==> config.mk <==
export PLATFORM = asap7
export DESIGN_NAME = jtkunio_ba_arb_flat
export DESIGN_NICKNAME = d
export VERILOG_FILES = /design/src/rtl/jtkunio_ba_arb_pkg.sv /design/src/rtl/jtkunio_ba_arb_if.sv /design/src/rtl/jtkunio_rr4.sv /design/src/rtl/jtkunio_ba_arb.sv /design/src/flat_wrapper.sv
export SDC_FILE = /design/constraint.sdc
export NUM_CORES = 1
export LEC_CHECK = 0
export ABC_AREA = 1
export BUFFER_PORTS_ARGS = -buffer_cell BUFx2_ASAP7_75t_R
export CAP_MARGIN = 30
export CORE_UTILIZATION = 52
export CORNER = BC
export CTS_CLUSTER_SIZE = 28
export DETAILED_ROUTE_END_ITERATION = 8
export GPL_TIMING_DRIVEN = 1
export MAX_ROUTING_LAYER = M5
export PLACE_DENSITY = 0.83
export SLEW_MARGIN = 20
export SYNTH_ARGS = -nofsm -noshare
export SYNTH_HDL_FRONTEND = slang
export SYNTH_HIERARCHICAL = 1
export SYNTH_MINIMUM_KEEP_SIZE = 0
export SYNTH_SLANG_ARGS = --single-unit
==> constraint.sdc <==
# times in ps, capacitances in fF
create_clock -name clk -period 350 [get_ports clk]
set_input_delay 70 -clock clk [delete_from_list [all_inputs] [get_ports clk]]
set_output_delay 70 -clock clk [all_outputs]
set_load 2 [all_outputs]
==> src/rtl/jtkunio_ba_arb_pkg.sv <==
// jtkunio_ba_arb_pkg: shared state encoding, default burst/timeout and one-hot helper
package jtkunio_ba_arb_pkg;
  typedef enum logic [1:0] {IDLE, CMD, RDATA, WDONE} st_t;
  localparam int BURST_DEF = 2;
  localparam int TOUT_DEF  = 255;
  function automatic logic [1:0] oh2idx(input logic [3:0] oh);
    return {oh[3] | oh[2], oh[3] | oh[1]};
  endfunction
endpackage

==> src/rtl/jtkunio_ba_arb_if.sv <==
// jtkunio_ba_arb_if: bank, programming and SDRAM front-end signals of the arbiter
interface jtkunio_ba_arb_if;
  logic [21:0] ba0_addr, ba1_addr, ba2_addr, ba3_addr;
  logic [3:0]  ba_rd, ba_ack, ba_dst, ba_dok, ba_rdy;
  logic [15:0] data_read;
  logic        downloading;
  logic [21:0] prog_addr;
  logic [15:0] prog_data;
  logic [1:0]  prog_mask, prog_ba;
  logic        prog_we, prog_rd, prog_ack, prog_rdy;
  logic        sdr_req, sdr_wr;
  logic [1:0]  sdr_ba, sdr_mask;
  logic [21:0] sdr_addr;
  logic [15:0] sdr_din, sdr_dout;
  logic        sdr_gnt, sdr_dvalid, sdr_wdone;
  modport master (
    input  ba0_addr, ba1_addr, ba2_addr, ba3_addr, ba_rd, downloading,
           prog_addr, prog_data, prog_mask, prog_ba, prog_we, prog_rd,
           sdr_gnt, sdr_dvalid, sdr_dout, sdr_wdone,
    output ba_ack, ba_dst, ba_dok, ba_rdy, data_read, prog_ack, prog_rdy,
           sdr_req, sdr_wr, sdr_ba, sdr_addr, sdr_din, sdr_mask
  );
  modport slave (
    output ba0_addr, ba1_addr, ba2_addr, ba3_addr, ba_rd, downloading,
           prog_addr, prog_data, prog_mask, prog_ba, prog_we, prog_rd,
           sdr_gnt, sdr_dvalid, sdr_dout, sdr_wdone,
    input  ba_ack, ba_dst, ba_dok, ba_rdy, data_read, prog_ack, prog_rdy,
           sdr_req, sdr_wr, sdr_ba, sdr_addr, sdr_din, sdr_mask
  );
endinterface

==> src/rtl/jtkunio_rr4.sv <==
// jtkunio_rr4: 4-way round-robin picker searching upward from ptr
module jtkunio_rr4 (
  input  logic [3:0] req,
  input  logic [1:0] ptr,
  output logic [3:0] gnt,
  output logic       valid
);
  logic [1:0] k;
  // walk offsets from farthest to nearest so the nearest requester wins
  always_comb begin
    gnt = '0;
    k   = '0;
    for (int i = 3; i >= 0; i--) begin
      k = ptr + 2'(i);
      if (req[k]) gnt = 4'b1 << k;
    end
  end
  assign valid = |req;
endmodule

==> src/rtl/jtkunio_ba_arb.sv <==
// jtkunio_ba_arb: four-bank SDRAM read arbiter with ROM-download programming path
module jtkunio_ba_arb
  import jtkunio_ba_arb_pkg::*;
#(
  parameter int BURST = BURST_DEF,
  parameter int TOUT  = TOUT_DEF
) (
  input logic              clk,
  input logic              rst_n,
  jtkunio_ba_arb_if.master bus
);
  localparam int TW = $clog2(TOUT + 1);
  st_t           st, st_nx;
  logic [1:0]    ptr, bank, win;
  logic          sel_prog, wcnt;
  logic [TW-1:0] tcnt;
  logic [3:0]    gnt, ack_nx, dst_nx, dok_nx, rdy_nx;
  logic          gvalid, go_prog, go_bank, tout, last, pack_nx, prdy_nx;

  jtkunio_rr4 u_rr (.req(bus.ba_rd), .ptr(ptr), .gnt(gnt), .valid(gvalid));
  assign win = oh2idx(gnt);

  // next state and the pulses to register this cycle
  always_comb begin
    st_nx   = st;
    ack_nx  = '0;
    dst_nx  = '0;
    dok_nx  = '0;
    rdy_nx  = '0;
    pack_nx = 1'b0;
    prdy_nx = 1'b0;
    go_prog = st == IDLE && bus.downloading && (bus.prog_we || bus.prog_rd);
    go_bank = st == IDLE && !bus.downloading && gvalid;
    tout    = tcnt == TW'(TOUT - 1);
    last    = wcnt == 1'(BURST - 1);
    case (st)
      IDLE: st_nx = (go_prog || go_bank) ? CMD : IDLE;
      CMD:
        if (bus.sdr_gnt) begin
          st_nx   = (sel_prog && bus.sdr_wr) ? WDONE : RDATA;
          pack_nx = sel_prog;
          ack_nx  = sel_prog ? 4'b0 : 4'b1 << bank;
        end else if (tout) st_nx = IDLE;
      RDATA:
        if (bus.sdr_dvalid) begin
          dok_nx = sel_prog ? 4'b0 : 4'b1 << bank;
          dst_nx = (sel_prog || wcnt) ? 4'b0 : 4'b1 << bank;
          if (last) begin
            st_nx   = IDLE;
            rdy_nx  = sel_prog ? 4'b0 : 4'b1 << bank;
            prdy_nx = sel_prog;
          end
        end else if (tout) st_nx = IDLE;
      default:
        if (bus.sdr_wdone) begin
          st_nx   = IDLE;
          prdy_nx = 1'b1;
        end else if (tout) st_nx = IDLE;
    endcase
  end

  // state register; the timeout counter restarts on every state change
  always_ff @(posedge clk or negedge rst_n) begin
    if (!rst_n) begin
      st   <= IDLE;
      tcnt <= '0;
    end else begin
      st   <= st_nx;
      tcnt <= (st_nx != st) ? '0 : tcnt + 1'b1;
    end
  end

  // grant latch, SDRAM command, read data and output pulses
  always_ff @(posedge clk or negedge rst_n) begin
    if (!rst_n) begin
      ptr           <= '0;
      bank          <= '0;
      sel_prog      <= 1'b0;
      wcnt          <= 1'b0;
      bus.sdr_req   <= 1'b0;
      bus.sdr_wr    <= 1'b0;
      bus.sdr_ba    <= '0;
      bus.sdr_addr  <= '0;
      bus.sdr_din   <= '0;
      bus.sdr_mask  <= '0;
      bus.data_read <= '0;
      bus.ba_ack    <= '0;
      bus.ba_dst    <= '0;
      bus.ba_dok    <= '0;
      bus.ba_rdy    <= '0;
      bus.prog_ack  <= 1'b0;
      bus.prog_rdy  <= 1'b0;
    end else begin
      bus.sdr_req  <= st_nx == CMD;
      bus.ba_ack   <= ack_nx;
      bus.ba_dst   <= dst_nx;
      bus.ba_dok   <= dok_nx;
      bus.ba_rdy   <= rdy_nx;
      bus.prog_ack <= pack_nx;
      bus.prog_rdy <= prdy_nx;
      if (st == IDLE) wcnt <= 1'b0;
      else if (st == RDATA && bus.sdr_dvalid) wcnt <= wcnt + 1'b1;
      if (st == RDATA && bus.sdr_dvalid) bus.data_read <= bus.sdr_dout;
      if (go_prog) begin
        sel_prog     <= 1'b1;
        bus.sdr_wr   <= bus.prog_we;
        bus.sdr_ba   <= bus.prog_ba;
        bus.sdr_addr <= bus.prog_addr;
        bus.sdr_din  <= bus.prog_data;
        bus.sdr_mask <= bus.prog_mask;
      end else if (go_bank) begin
        sel_prog     <= 1'b0;
        bank         <= win;
        ptr          <= win + 2'd1;
        bus.sdr_wr   <= 1'b0;
        bus.sdr_ba   <= win;
        bus.sdr_addr <= win == 2'd0 ? bus.ba0_addr :
                        win == 2'd1 ? bus.ba1_addr :
                        win == 2'd2 ? bus.ba2_addr : bus.ba3_addr;
        bus.sdr_din  <= '0;
        bus.sdr_mask <= '0;
      end
    end
  end
endmodule

==> src/flat_wrapper.sv <==
// flat-port wrapper written by rule: the top's interface ports become plain ports
module jtkunio_ba_arb_flat import jtkunio_ba_arb_pkg::*;
#(
  parameter int BURST = BURST_DEF,
  parameter int TOUT  = TOUT_DEF
)
  (clk, rst_n, bus_ba0_addr, bus_ba1_addr, bus_ba2_addr, bus_ba3_addr, bus_ba_rd, bus_downloading, bus_prog_addr, bus_prog_data, bus_prog_mask, bus_prog_ba, bus_prog_we, bus_prog_rd, bus_sdr_gnt, bus_sdr_dvalid, bus_sdr_dout, bus_sdr_wdone, bus_ba_ack, bus_ba_dst, bus_ba_dok, bus_ba_rdy, bus_data_read, bus_prog_ack, bus_prog_rdy, bus_sdr_req, bus_sdr_wr, bus_sdr_ba, bus_sdr_addr, bus_sdr_din, bus_sdr_mask);
  jtkunio_ba_arb_if bus_i ();
  input logic clk;
  input logic rst_n;
  input wire logic [$bits(bus_i.ba0_addr)-1:0] bus_ba0_addr;
  input wire logic [$bits(bus_i.ba1_addr)-1:0] bus_ba1_addr;
  input wire logic [$bits(bus_i.ba2_addr)-1:0] bus_ba2_addr;
  input wire logic [$bits(bus_i.ba3_addr)-1:0] bus_ba3_addr;
  input wire logic [$bits(bus_i.ba_rd)-1:0] bus_ba_rd;
  input wire logic [$bits(bus_i.downloading)-1:0] bus_downloading;
  input wire logic [$bits(bus_i.prog_addr)-1:0] bus_prog_addr;
  input wire logic [$bits(bus_i.prog_data)-1:0] bus_prog_data;
  input wire logic [$bits(bus_i.prog_mask)-1:0] bus_prog_mask;
  input wire logic [$bits(bus_i.prog_ba)-1:0] bus_prog_ba;
  input wire logic [$bits(bus_i.prog_we)-1:0] bus_prog_we;
  input wire logic [$bits(bus_i.prog_rd)-1:0] bus_prog_rd;
  input wire logic [$bits(bus_i.sdr_gnt)-1:0] bus_sdr_gnt;
  input wire logic [$bits(bus_i.sdr_dvalid)-1:0] bus_sdr_dvalid;
  input wire logic [$bits(bus_i.sdr_dout)-1:0] bus_sdr_dout;
  input wire logic [$bits(bus_i.sdr_wdone)-1:0] bus_sdr_wdone;
  output wire logic [$bits(bus_i.ba_ack)-1:0] bus_ba_ack;
  output wire logic [$bits(bus_i.ba_dst)-1:0] bus_ba_dst;
  output wire logic [$bits(bus_i.ba_dok)-1:0] bus_ba_dok;
  output wire logic [$bits(bus_i.ba_rdy)-1:0] bus_ba_rdy;
  output wire logic [$bits(bus_i.data_read)-1:0] bus_data_read;
  output wire logic [$bits(bus_i.prog_ack)-1:0] bus_prog_ack;
  output wire logic [$bits(bus_i.prog_rdy)-1:0] bus_prog_rdy;
  output wire logic [$bits(bus_i.sdr_req)-1:0] bus_sdr_req;
  output wire logic [$bits(bus_i.sdr_wr)-1:0] bus_sdr_wr;
  output wire logic [$bits(bus_i.sdr_ba)-1:0] bus_sdr_ba;
  output wire logic [$bits(bus_i.sdr_addr)-1:0] bus_sdr_addr;
  output wire logic [$bits(bus_i.sdr_din)-1:0] bus_sdr_din;
  output wire logic [$bits(bus_i.sdr_mask)-1:0] bus_sdr_mask;
  assign bus_i.ba0_addr = bus_ba0_addr;
  assign bus_i.ba1_addr = bus_ba1_addr;
  assign bus_i.ba2_addr = bus_ba2_addr;
  assign bus_i.ba3_addr = bus_ba3_addr;
  assign bus_i.ba_rd = bus_ba_rd;
  assign bus_i.downloading = bus_downloading;
  assign bus_i.prog_addr = bus_prog_addr;
  assign bus_i.prog_data = bus_prog_data;
  assign bus_i.prog_mask = bus_prog_mask;
  assign bus_i.prog_ba = bus_prog_ba;
  assign bus_i.prog_we = bus_prog_we;
  assign bus_i.prog_rd = bus_prog_rd;
  assign bus_i.sdr_gnt = bus_sdr_gnt;
  assign bus_i.sdr_dvalid = bus_sdr_dvalid;
  assign bus_i.sdr_dout = bus_sdr_dout;
  assign bus_i.sdr_wdone = bus_sdr_wdone;
  assign bus_ba_ack = bus_i.ba_ack;
  assign bus_ba_dst = bus_i.ba_dst;
  assign bus_ba_dok = bus_i.ba_dok;
  assign bus_ba_rdy = bus_i.ba_rdy;
  assign bus_data_read = bus_i.data_read;
  assign bus_prog_ack = bus_i.prog_ack;
  assign bus_prog_rdy = bus_i.prog_rdy;
  assign bus_sdr_req = bus_i.sdr_req;
  assign bus_sdr_wr = bus_i.sdr_wr;
  assign bus_sdr_ba = bus_i.sdr_ba;
  assign bus_sdr_addr = bus_i.sdr_addr;
  assign bus_sdr_din = bus_i.sdr_din;
  assign bus_sdr_mask = bus_i.sdr_mask;
  jtkunio_ba_arb #(.BURST(BURST), .TOUT(TOUT)) u_core (.clk(clk), .rst_n(rst_n), .bus(bus_i));
endmodule
# After elaboration in Yosys (flattened, before gate mapping)
# Cells that the tools add are included.
[totals]
register_bits = 94
in_bits = 158
output_inout_bits = 78
word_cells = 115
[classes]
addsub = 6
n_lt_le_gt_ge = 4
n_eq_ne = 7
shift = 5
n_mux = 54
bitwise = 3
reduce_logical = 17
[op_table]
columns = ["op", "count"]
rows = [
  ["$mux W22", 5],
  ["$mux W4", 15],
  ["$mux W16", 2],
  ["$shl A1 B2 Y4 const A", 5],
  ["$mux W2", 9],
  ["$mux W1", 16],
  ["$lt A2 B3 Y1 const B", 4],
  ["$add A8 B1 Y8 const B", 1],
  ["$bmux W1 S2", 4],
  ["$eq A8 B8 Y1 const B", 1],
  ["$mux W8", 1],
  ["$eq A2 B1 Y1 const B", 3],
  ["$logic_and A1 B1 Y1", 6],
  ["$pmux W2 S3", 1],
  ["$add A2 B1 Y2 const B", 2],
  ["$add A2 B2 Y2 const B", 2],
  ["$eq A2 B2 Y1 const B", 2],
  ["$logic_not A2 Y1", 2],
  ["$reduce_bool A2 Y1", 2],
  ["$reduce_or A4 Y1", 1],
  ["$logic_or A1 B1 Y1", 3],
  ["$ne A2 B2 Y1", 1],
  ["$or A1 B1 Y1", 2],
  ["$pmux W1 S2", 1],
  ["5 further kinds", 5],
]

# Logic depth before layout (Yosys ltp)
# Gate-level depths: netlist (run 1).
[depth]
ltp_word = 14
ltp_mapped = 17
mapped_depth_nobuf = 14

# Modules after synthesis
# Netlist (run 1), hierarchy kept.
[modules_own_cells]
columns = ["module", "instances", "cells_each", "area_each_um2", "seq_area_each_um2"]
rows = [
  ["jtkunio_ba_arb", 1, 584, 79.228, 35.634],
  ["jtkunio_rr4", 1, 45, 5.497, 0.000],
]

# Least setup slack after synthesis (run 1)
# OpenSTA, ideal clock, no wires.
[synth_timing]
kind = "register -> register"
from = "register u_core.ptr[0]"
to = "register u_core/bus.sdr_addr[20] (netlist name)"
setup_time_ps = 15.2
arrival_time_ps = 256.0
required_ps = 334.8
slack_ps = 78.8
path_stages_with_launch = 17
path_buffers = 3
period_less_slack_ps = 271.2
path_cell_list = "DFFASRHQNx1 -> INVx1 -> BUFx12f -> INVx8 -> NAND3x1 -> NAND2x2 -> NOR2x2 -> AOI21x1 -> NOR2x2 -> BUFx3 -> NOR2x2 -> NAND2x2 -> BUFx2 -> NOR2x1 -> OAI21x1 -> AOI21x1 -> OAI21x1"
[synth_via]
elab_chain_len = 14
elab_cells_between_ends = 29
cone_classes = "3 x add/sub; 2 x eq/ne; 4 x shift; 17 x mux; 2 x bitwise; 1 x reduce/logical"
[synth_rtl]
columns = ["item", "line_no", "source"]
rows = [
  ["from (decl)", "jtkunio_ba_arb.sv:14", "logic [1:0] ptr, bank, win;"],
  ["from (signal assigned)", "jtkunio_ba_arb.sv:114", "ptr <= win + 2'd1;"],
  ["$add A2 B2 Y2", "jtkunio_rr4.sv:14", "k = ptr + 2'(i);"],
  ["$bmux W1 S2", "jtkunio_rr4.sv:15", "if (req[k]) gnt = 4'b1 << k;"],
  ["$mux W1 (not written as such)", "jtkunio_rr4.sv:15", ""],
  ["$mux W4 (3 in series)", "jtkunio_rr4.sv:15", ""],
  ["$mux W4 (*)", "jtkunio_rr4.sv:15", ""],
  ["via u_core.gnt[1]", "jtkunio_ba_arb.sv:17", "logic [3:0] gnt, ack_nx, dst_nx, dok_nx, rdy_nx;"],
  ["$or A1 B1 Y1 (*)", "jtkunio_ba_arb_pkg.sv:7", "return {oh[3] | oh[2], oh[3] | oh[1]};"],
  ["$eq A2 B2 Y1", "jtkunio_ba_arb.sv:119", "win == 2'd2 ? bus.ba2_addr : bus.ba3_addr;"],
  ["$mux W22", "jtkunio_ba_arb.sv:119", ""],
  ["$mux W22", "jtkunio_ba_arb.sv:118", "win == 2'd1 ? bus.ba1_addr :"],
  ["$mux W22 (*)", "jtkunio_ba_arb.sv:117", "bus.sdr_addr <= win == 2'd0 ? bus.ba0_addr :"],
  ["$mux W22 (*)", "jtkunio_ba_arb.sv:111", "end else if (go_bank) begin"],
  ["$mux W22 (*)", "jtkunio_ba_arb.sv:104", "if (go_prog) begin"],
]
# Mark *: on every way through the listed nets, which the timed path passes. The rest lies on a longest branch. The select of a mux whose other input is x is not followed.
# A chain may end at the register's enable or synchronous reset.

# Final worst setup path (run 1)
[layout_timing]
from = "register u_core.ptr[0]"
to = "register u_core/bus.sdr_addr[2] (netlist name)"
[layout_via]
elab_chain_len = 14
elab_cells_between_ends = 29
cone_classes = "3 x add/sub; 2 x eq/ne; 4 x shift; 17 x mux; 2 x bitwise; 1 x reduce/logical"
[layout_rtl]
columns = ["item", "line_no"]
rows = [
  ["$add A2 B2 Y2", "jtkunio_rr4.sv:14"],
  ["$bmux W1 S2", "jtkunio_rr4.sv:15"],
  ["$mux W1 (not written as such)", "jtkunio_rr4.sv:15"],
  ["$mux W4 (3 in series)", "jtkunio_rr4.sv:15"],
  ["$mux W4 (*)", "jtkunio_rr4.sv:15"],
  ["via u_core.gnt[1]", "jtkunio_ba_arb.sv:17"],
  ["$or A1 B1 Y1 (*)", "jtkunio_ba_arb_pkg.sv:7"],
  ["$eq A2 B2 Y1", "jtkunio_ba_arb.sv:119"],
  ["$mux W22", "jtkunio_ba_arb.sv:119"],
  ["$mux W22", "jtkunio_ba_arb.sv:118"],
  ["$mux W22 (*)", "jtkunio_ba_arb.sv:117"],
  ["$mux W22 (*)", "jtkunio_ba_arb.sv:111"],
  ["$mux W22 (*)", "jtkunio_ba_arb.sv:104"],
]
# Marks and branches as above.

==> results of run 1 <==
-- worst min-delay path by stage --
stage                                  from                endpoint  slack [ps]  cells after the start
after floorplan               u_core/ptr[0]           u_core/ptr[0]          38                      1
after detailed placement      u_core/ptr[0]           u_core/ptr[0]          41                      1
after global placement        u_core/ptr[0]           u_core/ptr[0]          39                      1
final                      bus_prog_data[3]   u_core/bus.sdr_din[3]          31                      2
after CTS                  bus_prog_data[6]   u_core/bus.sdr_din[6]          30                      2
after global routing      bus_prog_data[10]  u_core/bus.sdr_din[10]          28                      2
-- layout make-up --
type	count	area (µm²)
tie	94	4.11
inverter	117	5.39
timing repair buffer	244	18.0
fill	868	50.1
clock buffer	10	1.09
clock inverter	6	0.744
sequential	94	35.6
multi-input combinational	378	39.9
tap	92	2.68
-- power by group through the flow --
stage          sequential [mW]  combinational [mW]  clock, mW
3_5_place_dp             0.650                1.52          0
4_1_cts                  0.637                1.53      0.236
2_1_floorplan            0.632                1.28          0
5_1_grt                  0.645                1.60      0.246
6_report                 0.637                1.52      0.233
3_3_place_gp             0.647                1.52          0
-- cells in the final DEF (no fill, tap or decap), drive strengths merged --
cell type / instances
AND2: 20
AND3: 20
AO21: 66
AO22: 19
AO221: 2
AO32: 1
AOI21: 58
BUF: 254
CKINVDC: 1
DFFASRHQN: 94
INV: 122
NAND2: 57
NAND3: 6
NOR2: 58
NOR3: 11
OA21: 3
OAI21: 48
OAI22: 1
OR2: 2
OR4: 1
TIEHI: 94
XNOR2: 3
XOR2: 2
-- per-layer routing --
| layer | GRT usage | up-vias | share of wire | wire length, µm |
|---|---|---|---|---|
| M7 | - | - | 0 | 0 |
| M2 | 0.266 | 3348 | 0.38 | 714 |
| M4 | 0.0634 | 93 | 0.16 | 307 |
| M6 | - | 0 | 0 | 0 |
| M3 | 0.182 | 520 | 0.41 | 761 |
| M5 | 0.0301 | 0 | 0.042 | 79 |
| M1 | - | 2519 | - | - |
-- metrics by stage --
stage / setup slack [ps] / cell area [µm²] / util / power, mW / hold WS (ps)
6_report: 27.1 / 108 / 0.682 / 2.39 / 31.3
5_1_grt: 14.8 / 108 / 0.682 / 2.49 / 27.6
2_1_floorplan: 81.9 / 88.2 / - / 1.92 / 38.2
4_1_cts: 30.4 / 108 / 0.682 / 2.40 / 29.7
3_5_place_dp: 34.1 / 106 / 0.671 / 2.17 / 40.6
3_3_place_gp: 39.9 / 106 / 0.671 / 2.16 / 39.2
-- sequential cells by signal, summed over array words and instances (netlist names), 4 cells and up --
name,cells
u_core/bus.sdr_addr,22
u_core/bus.data_read,16
u_core/bus.sdr_din,16
u_core/tcnt,8
u_core/bus.ba_ack,4
u_core/bus.ba_dok,4
u_core/bus.ba_dst,4
u_core/bus.ba_rdy,4
-- worst register-to-register path: stages (launching register included) --
cell and delay, ps:
DFFASRHQNx1 48, INVx1 44, NAND2x1 35, AOI21x1 20, OAI21x1 14, NAND2x1 11, NOR2x2 21, NOR2x2 15
NAND2x2 11, BUFx3 35, NOR2x1 24, OAI21x1 13, AOI21x1 10, OAI21x1 9
==> out/qor.yml, run 1 <==
timing:
  finalSetupTns_ps: 0
  hold_violations: 0
  slew_headroom: 0.549
  grt_setup_unrepaired: "no"
  min_period_ps: 323
  fmax_mhz: 3100
  worstMarginPinSlew_ps: 144
  finalClockSkew_ps: 3.27
  min_period_over_period: 0.923
  setup_viol: 0
  slew_violations: 0
clock_tree:
  ctsHoldBuffers: 0
  ctsHtreeMaxLevel: 3
  cts.repair.resized: 0
  worstSkewPairLatency_ps: 49
  cts_sinks: 94
  clock_path_buffers: 2
  root_buffer: "BUFx4"
  clk_pin_slew_ps: 22
  cts_tree: "done"
  cts_setup_buffers: 0
  numCtsBuffers: 9
worst_setup_path:
  reg2reg_to: "u_core/bus.sdr_addr[2]"
  crit_buf_inv: 2
  path_delay_family: "simple AND/OR/NAND/NOR gates"
  worstReg2RegStart: "u_core/ptr[0]"
  crit_slowest_cell: "DFFASRHQNx1"
  crit_chain: "INVx1 -> NAND2x1 -> AOI21x1 -> OAI21x1 -> NAND2x1 -> NOR2x2 -> NOR2x2 -> NAND2x2 -> BUFx3 -> NOR2x1 -> OAI21x1 -> AOI21x1 -> OAI21x1"
  worstPathArrival_ps: 359
  rrSetupSlack_ps: 27
  crit_fanout: 22
  cp_common_cell: "OAI21x1"
  startpoint_type: "register"
  slowest_delay_ps: 48
  endpoint_kind: "register"
  crit_end: "u_core/bus.sdr_addr[2]"
  worstPathRequired_ps: 386
  startpoint: "u_core/ptr[0]"
  ff2ff_path_depth: 13
  crit_cells: 13
  critPathKind: "register to register"
drt:
  vias: 6480
  route.detailed.drc: 0
  antenna_left: 0
  vias_per_cell: 6.26
  routed_wl_um: 1860
  wire_per_inst_um: 1.80
  drt_iter0_drc: 166
  dr.pass1.iters: 3
global_route:
  grt_pass1_vias: 6129
  grt_max_degree: 95
  grt_pass1_wl_um: 3010
  overflow: 0
  grtUsageTotal: 0.142
min_path:
  hp-class: "input pin to register"
placed_design:
  place_hpwl_um: 1460
  place_inst: 1019
  port-buffer-count: 235
  place_congestion: 0.622
floorplan:
  die_w_um: 14.7
  die-area_um2: 217
  die_h_um: 14.7
  rows: 46
  initial_core_util: 0.534
  pin_count: 236
  coreArea_um2: 158
power_and_ir_drop:
  ir_drop_v: 0.00703
  clockPowerShare: 0.097
  power.static_leakage_nw: 48.3
  switchingPower_mw: 1.15
  power_density_mw_per_mm2: 22200
  swShare: 0.481
  p_int_mw: 1.24
  pwr-share-comb: 0.637
  sequentialPowerShare: 0.266
yosys:
  avgSynthCellArea_um2: 0.135
  yosys_warnings: 34
  synth.cell_area_um2: 84.2
  netlist_instances: 623
layout:
  area_delta_synth_final_pct: 27.8
  final_cells: 1035
  drive_above_1_share: 0.333
  nets: 1096
  n_antenna_cell: 0
flow_run:
  drv_cap: 0
status:
  status: "finished, final reports clean"
No activity file was read; power rests on OpenSTA's default activity.
==> run 2: changes to the inputs <==
- PLACE_DENSITY: 0.83 -> 0.95
==> out/qor.yml, run 2 (synthesis results as in run 1) <==
worst_setup_path:
  crit_chain: "INVx1 -> INVx8 -> NAND3x1 -> NAND2x2 -> NOR2x2 -> AOI21x1 -> NOR2x2 -> NOR2x2 -> NAND2x2 -> BUFx3 -> NOR2x1 -> OAI21x1 -> AOI21x1 -> OAI21x1"  # was INVx1 -> NAND2x1 -> AOI21x1 -> OAI21x1 -> NAND2x1 -> NOR2x2 -> NOR2x2 -> NAND2x2 -> BUFx3 -> NOR2x1 -> OAI21x1 -> AOI21x1 -> OAI21x1
  worstReg2RegStart: "u_core/ptr[1]"  # was u_core/ptr[0]
  slowest_delay_ps: 44  # was 48 ps
  ff2ff_path_depth: 14  # was 13
  endpoint_kind: "register"  # unchanged
  crit_slowest_cell: "INVx1"  # was DFFASRHQNx1
  reg2reg_to: "u_core/bus.sdr_addr[6]"  # was u_core/bus.sdr_addr[2]
  path_delay_family: "simple AND/OR/NAND/NOR gates"  # unchanged
  crit_buf_inv: 3  # was 2
  startpoint_type: "register"  # unchanged
  worstPathArrival_ps: 355  # was 359 ps
  rrSetupSlack_ps: 31  # was 27 ps
  critPathKind: "register to register"  # unchanged
  cp_common_cell: "NOR2x2"  # was OAI21x1
  crit_fanout: 22  # unchanged
  worstPathRequired_ps: 386  # about the same
drt:
  routed_wl_um: 1990  # was 1860 µm
  wl_m2_um: 648  # was 714 µm
  drt_iter0_drc: 120  # was 166
  antenna_left: 0  # unchanged
  route.detailed.drc: 0  # unchanged
  wire_per_inst_um: 1.92  # was 1.80 µm
  vias: 6631  # was 6480
  vias_per_cell: 6.39  # was 6.26
  wl_m3_um: 929  # was 761 µm
  route.m4.wl_um: 299  # was 307 µm
  dr.pass1.iters: 4  # was 3
clock_tree:
  ctsHoldBuffers: 0  # unchanged
  clock_path_buffers: 2  # unchanged
  worstSkewPairLatency_ps: 50  # was 49 ps
  numCtsBuffers: 9  # unchanged
  cts_tree: "done"  # unchanged
  clk_pin_slew_ps: 24  # was 22 ps
  cts_setup_buffers: 0  # unchanged
  root_buffer: "BUFx4"  # unchanged
  cts.repair.resized: 0  # unchanged
  ctsHtreeMaxLevel: 3  # unchanged
  cts_sinks: 94  # unchanged
status:
  status: "finished, final reports clean"  # unchanged
global_route:
  overflow: 0  # unchanged
  grt_max_degree: 42  # was 95
  grtUsageTotal: 0.150  # was 0.142
  grt_pass1_vias: 6617  # was 6129
  grt_pass1_wl_um: 3160  # was 3010 µm
placed_design:
  place_congestion: 0.648  # was 0.622
  dpl_cell_area_um2: 106  # about the same
  place_hpwl_um: 1630  # was 1460 µm
  place_inst: 1021  # was 1019
  port-buffer-count: 235  # unchanged
flow_run:
  drv_cap: 0  # unchanged
floorplan:
  die_w_um: 14.7  # unchanged
  die-area_um2: 217  # unchanged
  coreArea_um2: 158  # unchanged
  rows: 46  # unchanged
  die_h_um: 14.7  # unchanged
  initial_core_util: 0.534  # unchanged
  pin_count: 236  # unchanged
timing:
  min_period_ps: 319  # was 323 ps
  min_period_over_period: 0.912  # was 0.923
  setup_viol: 0  # unchanged
  slew_headroom: 0.620  # was 0.549
  finalClockSkew_ps: 3.85  # was 3.27 ps
  finalSetupTns_ps: 0  # unchanged
  hold_violations: 0  # unchanged
  fmax_mhz: 3130  # was 3100 MHz
  grt_setup_unrepaired: "no"  # unchanged
  worstMarginPinSlew_ps: 122  # was 144 ps
  hold_ws_ps: 24.6  # was 31.3 ps
  slew_violations: 0  # unchanged
min_path:
  hp-class: "input pin to asynchronous set/reset pin"  # was input pin to register
power_and_ir_drop:
  swShare: 0.486  # was 0.481
  clockPowerShare: 0.106  # was 0.097
  switchingPower_mw: 1.19  # was 1.15 mW
  ir_drop_v: 0.00608  # was 0.00703 V
  power_density_mw_per_mm2: 22500  # was 22200 mW/mm²
  p_total_mw: 2.44  # was 2.39 mW
  pwr-share-comb: 0.632  # was 0.637
  p_int_mw: 1.25  # was 1.24 mW
  power.static_leakage_nw: 48.8  # was 48.3 nW
  sequentialPowerShare: 0.262  # was 0.266
layout:
  final_common_cell: "BUFx2"  # unchanged
  final_cells: 1037  # was 1035
  largest_register_ffs: 22  # unchanged
  regMostFlops: "u_core/bus.sdr_addr"  # unchanged
  area_delta_synth_final_pct: 28.8  # was 27.8%
  drive_above_1_share: 0.334  # was 0.333
  n_antenna_cell: 0  # unchanged
  n_fill_cell: 775  # was 868
  top_regs: "u_core/bus.sdr_addr: 22 flops, u_core/bus.data_read: 16 flops, u_core/bus.sdr_din: 16 flops"  # unchanged
  nets: 1098  # was 1096
  stdcell_area_um2: 108  # about the same
  final_cell_mix: "BUFx2 (235), INVx1 (110), DFFASRHQNx1 (94), TIEHIx1 (94), AO21x1 (66)"  # unchanged
-- run 2: changes by cell type in the layout (fill, tap and decap cells not counted) --
cell,change
BUFx6f,+1
INVx4,-2
BUFx8,-1
INVx3,-2
INVx5,+2
BUFx12,+1
CKINVDCx6p67,+2
BUFx3,+1
-- run 2: area by class of cell --
class / count / area [µm²] / share of cell area
tap: 92 / 2.68 / 0.0247
sequential: 94 / 35.6 / 0.329
inverter: 117 / 5.39 / 0.0498
tie: 94 / 4.11 / 0.0379
timing repair buffer: 246 / 18.2 / 0.168
clock buffer: 10 / 1.15 / 0.0106
multi-input combinational: 378 / 39.9 / 0.368
clock inverter: 6 / 1.33 / 0.0122
-- run 2: per-layer routing --
metal / vias to the layer above / share of wire / GRT usage
M6: 0 / 0 / -
M7: - / 0 / -
M3: 538 / 0.47 / 0.226
M2: 3450 / 0.33 / 0.241
M1: 2523 / - / -
M4: 120 / 0.15 / 0.0573
M5: 0 / 0.057 / 0.0425
-- run 2: through the flow --
step / util / worst slack (ps)
after floorplan: - / 81.9
after global placement: 0.672 / 44.1
final: 0.688 / 30.9
after global routing: 0.688 / 19.1
after detailed placement: 0.672 / 38.8
after CTS: 0.688 / 33.3
-- run 2: worst max path at each step --
| stage | start | to | slack (ps) | cells after the start |
|---|---|---|---|---|
| 3_5_place_dp | u_core/ptr[1] | u_core/bus.sdr_addr[6] | 39 | 14 |
| 5_1_grt | u_core/ptr[1] | u_core/bus.sdr_addr[6] | 19 | 14 |
| 2_1_floorplan | u_core/ptr[0] | u_core/bus.sdr_addr[20] | 82 | 16 |
| 6_report | u_core/ptr[1] | u_core/bus.sdr_addr[6] | 31 | 14 |
| 3_3_place_gp | bus_ba_rd[2] | u_core/bus.sdr_addr[7] | 44 | 13 |
| 4_1_cts | u_core/ptr[1] | u_core/bus.sdr_addr[6] | 33 | 14 |
-- run 2: power groups by stage --
stage | clock network (mW) | registers (mW) | logic, mW
4_1_cts | 0.260 | 0.640 | 1.54
6_report | 0.259 | 0.639 | 1.54
3_5_place_dp | 0 | 0.651 | 1.54
2_1_floorplan | 0 | 0.632 | 1.28
5_1_grt | 0.273 | 0.647 | 1.61
3_3_place_gp | 0 | 0.647 | 1.52
==> run 3: changes to the inputs <==
- CORE_UTILIZATION: 52 -> 47
- PLACE_DENSITY: 0.95 -> 0.91
- clock period: 350 -> 270 ps (I/O delays scaled with it)
==> out/qor.yml, run 3 (synthesis results as in run 1) <==
clock_tree:
  clock_path_buffers: 2  # unchanged
  root_buffer: "BUFx4"  # unchanged
  cts_tree: "done"  # unchanged
  ctsHtreeMaxLevel: 3  # unchanged
  clk_pin_slew_ps: 21  # was 24 ps
  cts_sinks: 94  # unchanged
  numCtsBuffers: 9  # unchanged
  worstSkewPairLatency_ps: 48  # was 50 ps
  ctsHoldBuffers: 0  # unchanged
status:
  status: "finished, final reports clean"  # unchanged
floorplan:
  initial_core_util: 0.477  # was 0.534
  rows: 49  # was 46
  die_h_um: 15.4  # was 14.7 µm
  die-area_um2: 237  # was 217 µm²
  coreArea_um2: 176  # was 158 µm²
  pin_count: 236  # unchanged
  die_w_um: 15.4  # was 14.7 µm
global_route:
  overflow: 0  # unchanged
  grt_pass1_vias: 6394  # was 6617
  grt_pass1_wl_um: 3010  # was 3160 µm
  grt_max_degree: 59  # was 42
  grtUsageTotal: 0.131  # was 0.150
power_and_ir_drop:
  pwr-share-comb: 0.655  # was 0.632
  power.static_leakage_nw: 51.5  # was 48.8 nW
  switchingPower_mw: 1.53  # was 1.19 mW
  clockPowerShare: 0.090  # was 0.106
  sequentialPowerShare: 0.255  # was 0.262
  p_int_mw: 1.72  # was 1.25 mW
  swShare: 0.471  # was 0.486
  power_density_mw_per_mm2: 29300  # was 22500 mW/mm²
  p_total_mw: 3.24  # was 2.44 mW
  ir_drop_v: 0.00746  # was 0.00608 V
drt:
  route.detailed.drc: 0  # unchanged
  dr.pass1.iters: 4  # unchanged
  antenna_left: 0  # unchanged
  wl_m3_um: 895  # was 929 µm
  vias_per_cell: 6.16  # was 6.39
  wl_m2_um: 671  # was 648 µm
  vias: 6530  # was 6631
  wire_per_inst_um: 1.84  # was 1.92 µm
  route.m4.wl_um: 240  # was 299 µm
  drt_iter0_drc: 102  # was 120
  routed_wl_um: 1950  # was 1990 µm
layout:
  nets: 1117  # was 1098
  final_cell_mix: "BUFx2 (235), INVx1 (110), DFFASRHQNx1 (94), TIEHIx1 (94), AO21x1 (66)"  # unchanged
  n_fill_cell: 911  # was 775
  top_regs: "u_core/bus.sdr_addr: 22 flops, u_core/bus.data_read: 16 flops, u_core/bus.sdr_din: 16 flops"  # unchanged
  stdcell_area_um2: 111  # was 108 µm²
  final_cells: 1060  # was 1037
  area_delta_synth_final_pct: 31.4  # was 28.8%
  largest_register_ffs: 22  # unchanged
  final_util: 0.627  # was 0.688
  n_antenna_cell: 0  # unchanged
  final_common_cell: "BUFx2"  # unchanged
  regMostFlops: "u_core/bus.sdr_addr"  # unchanged
  drive_above_1_share: 0.348  # was 0.334
min_path:
  hp-start: "bus_prog_data[2]"
  hold_path_end: "u_core/bus.sdr_din[2]"
  hold_depth: 2
  hp-class: "input pin to register"  # was input pin to asynchronous set/reset pin
placed_design:
  port-buffer-count: 235  # unchanged
  place_inst: 1038  # was 1021
  place_congestion: 0.609  # was 0.648
  place_hpwl_um: 1610  # was 1630 µm
  dpl_cell_area_um2: 108  # was 106 µm²
flow_run:
  drv_cap: 0  # unchanged
worst_setup_path:
  worstReg2RegStart: "u_core/ptr[0]"  # was u_core/ptr[1]
  crit_chain: "INVx1 -> BUFx6f -> INVx8 -> NAND2x2 -> AOI21x1 -> OAI21x1 -> NAND2x1 -> NOR2x2 -> NOR2x2 -> NAND2x2 -> INVx4 -> BUFx12f -> NAND2x1 -> AOI21x1 -> NOR2x1 -> OAI21x1"  # was INVx1 -> INVx8 -> NAND3x1 -> NAND2x2 -> NOR2x2 -> AOI21x1 -> NOR2x2 -> NOR2x2 -> NAND2x2 -> BUFx3 -> NOR2x1 -> OAI21x1 -> AOI21x1 -> OAI21x1
  worstPathArrival_ps: 297  # was 355 ps
  reg2reg_to: "u_core/bus.sdr_addr[14]"  # was u_core/bus.sdr_addr[6]
  crit_slowest_cell: "DFFASRHQNx1"  # was INVx1
  critPathKind: "register to register"  # unchanged
  startpoint_type: "register"  # unchanged
  endpoint_kind: "register"  # unchanged
  ff2ff_path_depth: 16  # was 14
  worstPathRequired_ps: 304  # was 386 ps
  slowest_delay_ps: 45  # was 44 ps
  rrSetupSlack_ps: 8  # was 31 ps
  crit_fanout: 9  # was 22
timing:
  finalClockSkew_ps: 2.82  # was 3.85 ps
  min_period_over_period: 0.972  # was 0.912
  setup_viol: 0  # unchanged
  fmax_mhz: 3810  # was 3130 MHz
  grt_setup_unrepaired: "yes"  # was no
  slew_headroom: 0.662  # was 0.620
  min_period_ps: 262  # was 319 ps
  slew_violations: 0  # unchanged
  hold_violations: 0  # unchanged
  hold_ws_ps: 17.0  # was 24.6 ps
  worstMarginPinSlew_ps: 108  # was 122 ps
==> run 3: cell types whose count changed in the layout (fill, tap and decap cells not counted), sizes merged <==
cell     before  now
BUF         256  276
CKINVDC       3    0
==> run 3: per-stage QoR <==
stage,setup slack (ps),setup TNS [ps]
finish,7.53,0
global route,-2.15,-9.38
CTS,3.23,0
detailed placement,2.97,0
global placement,6.07,0
floorplan,1.93,0
==> run 3: repair_timing <==
action,in CTS,in global routing
setup buffers,1,6
pin swaps,0,3
endpoints found under the setup margin,1,22
cloned,0,1
resized for setup,0,21
==> run 3: power by group through the flow <==
stage	clock, mW	combinational (mW)	sequential, mW
floorplan	0	1.66	0.819
global placement	0	2.02	0.839
detailed placement	0	2.04	0.844
CTS	0.295	2.04	0.829
global route	0.309	2.22	0.837
finish	0.293	2.12	0.827
==> run 3: area by class of cell <==
cell class	instances	area (µm²)	share of cell area
Timing Repair Buffer	265	20.9	0.189
Tie cell	94	4.11	0.0372
Clock buffer	11	1.27	0.0115
Sequential cell	94	35.6	0.322
Clock inverter	3	0.248	0.00224
Inverter	117	5.42	0.0490
Tap cell	98	2.86	0.0258
Multi-Input combinational cell	378	40.2	0.363
==> run 3: worst max-delay path by stage <==
stage,slack (ps),cells past startpoint,endpoint,startpoint
2_1_floorplan,2,16,u_core/bus.sdr_addr[20],u_core/ptr[0]
3_3_place_gp,6,14,u_core/bus.sdr_addr[1],u_core/ptr[0]
3_5_place_dp,3,14,u_core/bus.sdr_addr[5],u_core/ptr[0]
4_1_cts,3,14,u_core/bus.sdr_addr[8],u_core/ptr[0]
5_1_grt,-2,14,u_core/bus.sdr_addr[9],u_core/ptr[0]
6_report,8,16,u_core/bus.sdr_addr[14],u_core/ptr[0]
==> run 3: routing by layer <==
| metal | vias up | global-route usage | part of all wire |
|---|---|---|---|
| M7 | - | - | 0 |
| M6 | 0 | - | 0 |
| M5 | 0 | 0.0450 | 0.071 |
| M4 | 132 | 0.0463 | 0.12 |
| M3 | 466 | 0.192 | 0.46 |
| M2 | 3374 | 0.214 | 0.34 |
| M1 | 2558 | - | - |
==> run 3: worst max-delay path, delay by kind of cell, from the launching register on <==
kind                   cells  cell delay, ps
flip-flops                 1              45
buffers and inverters      5              69
AO/OA/AOI/OAI              4              45
AND/OR/NAND/NOR            7              83
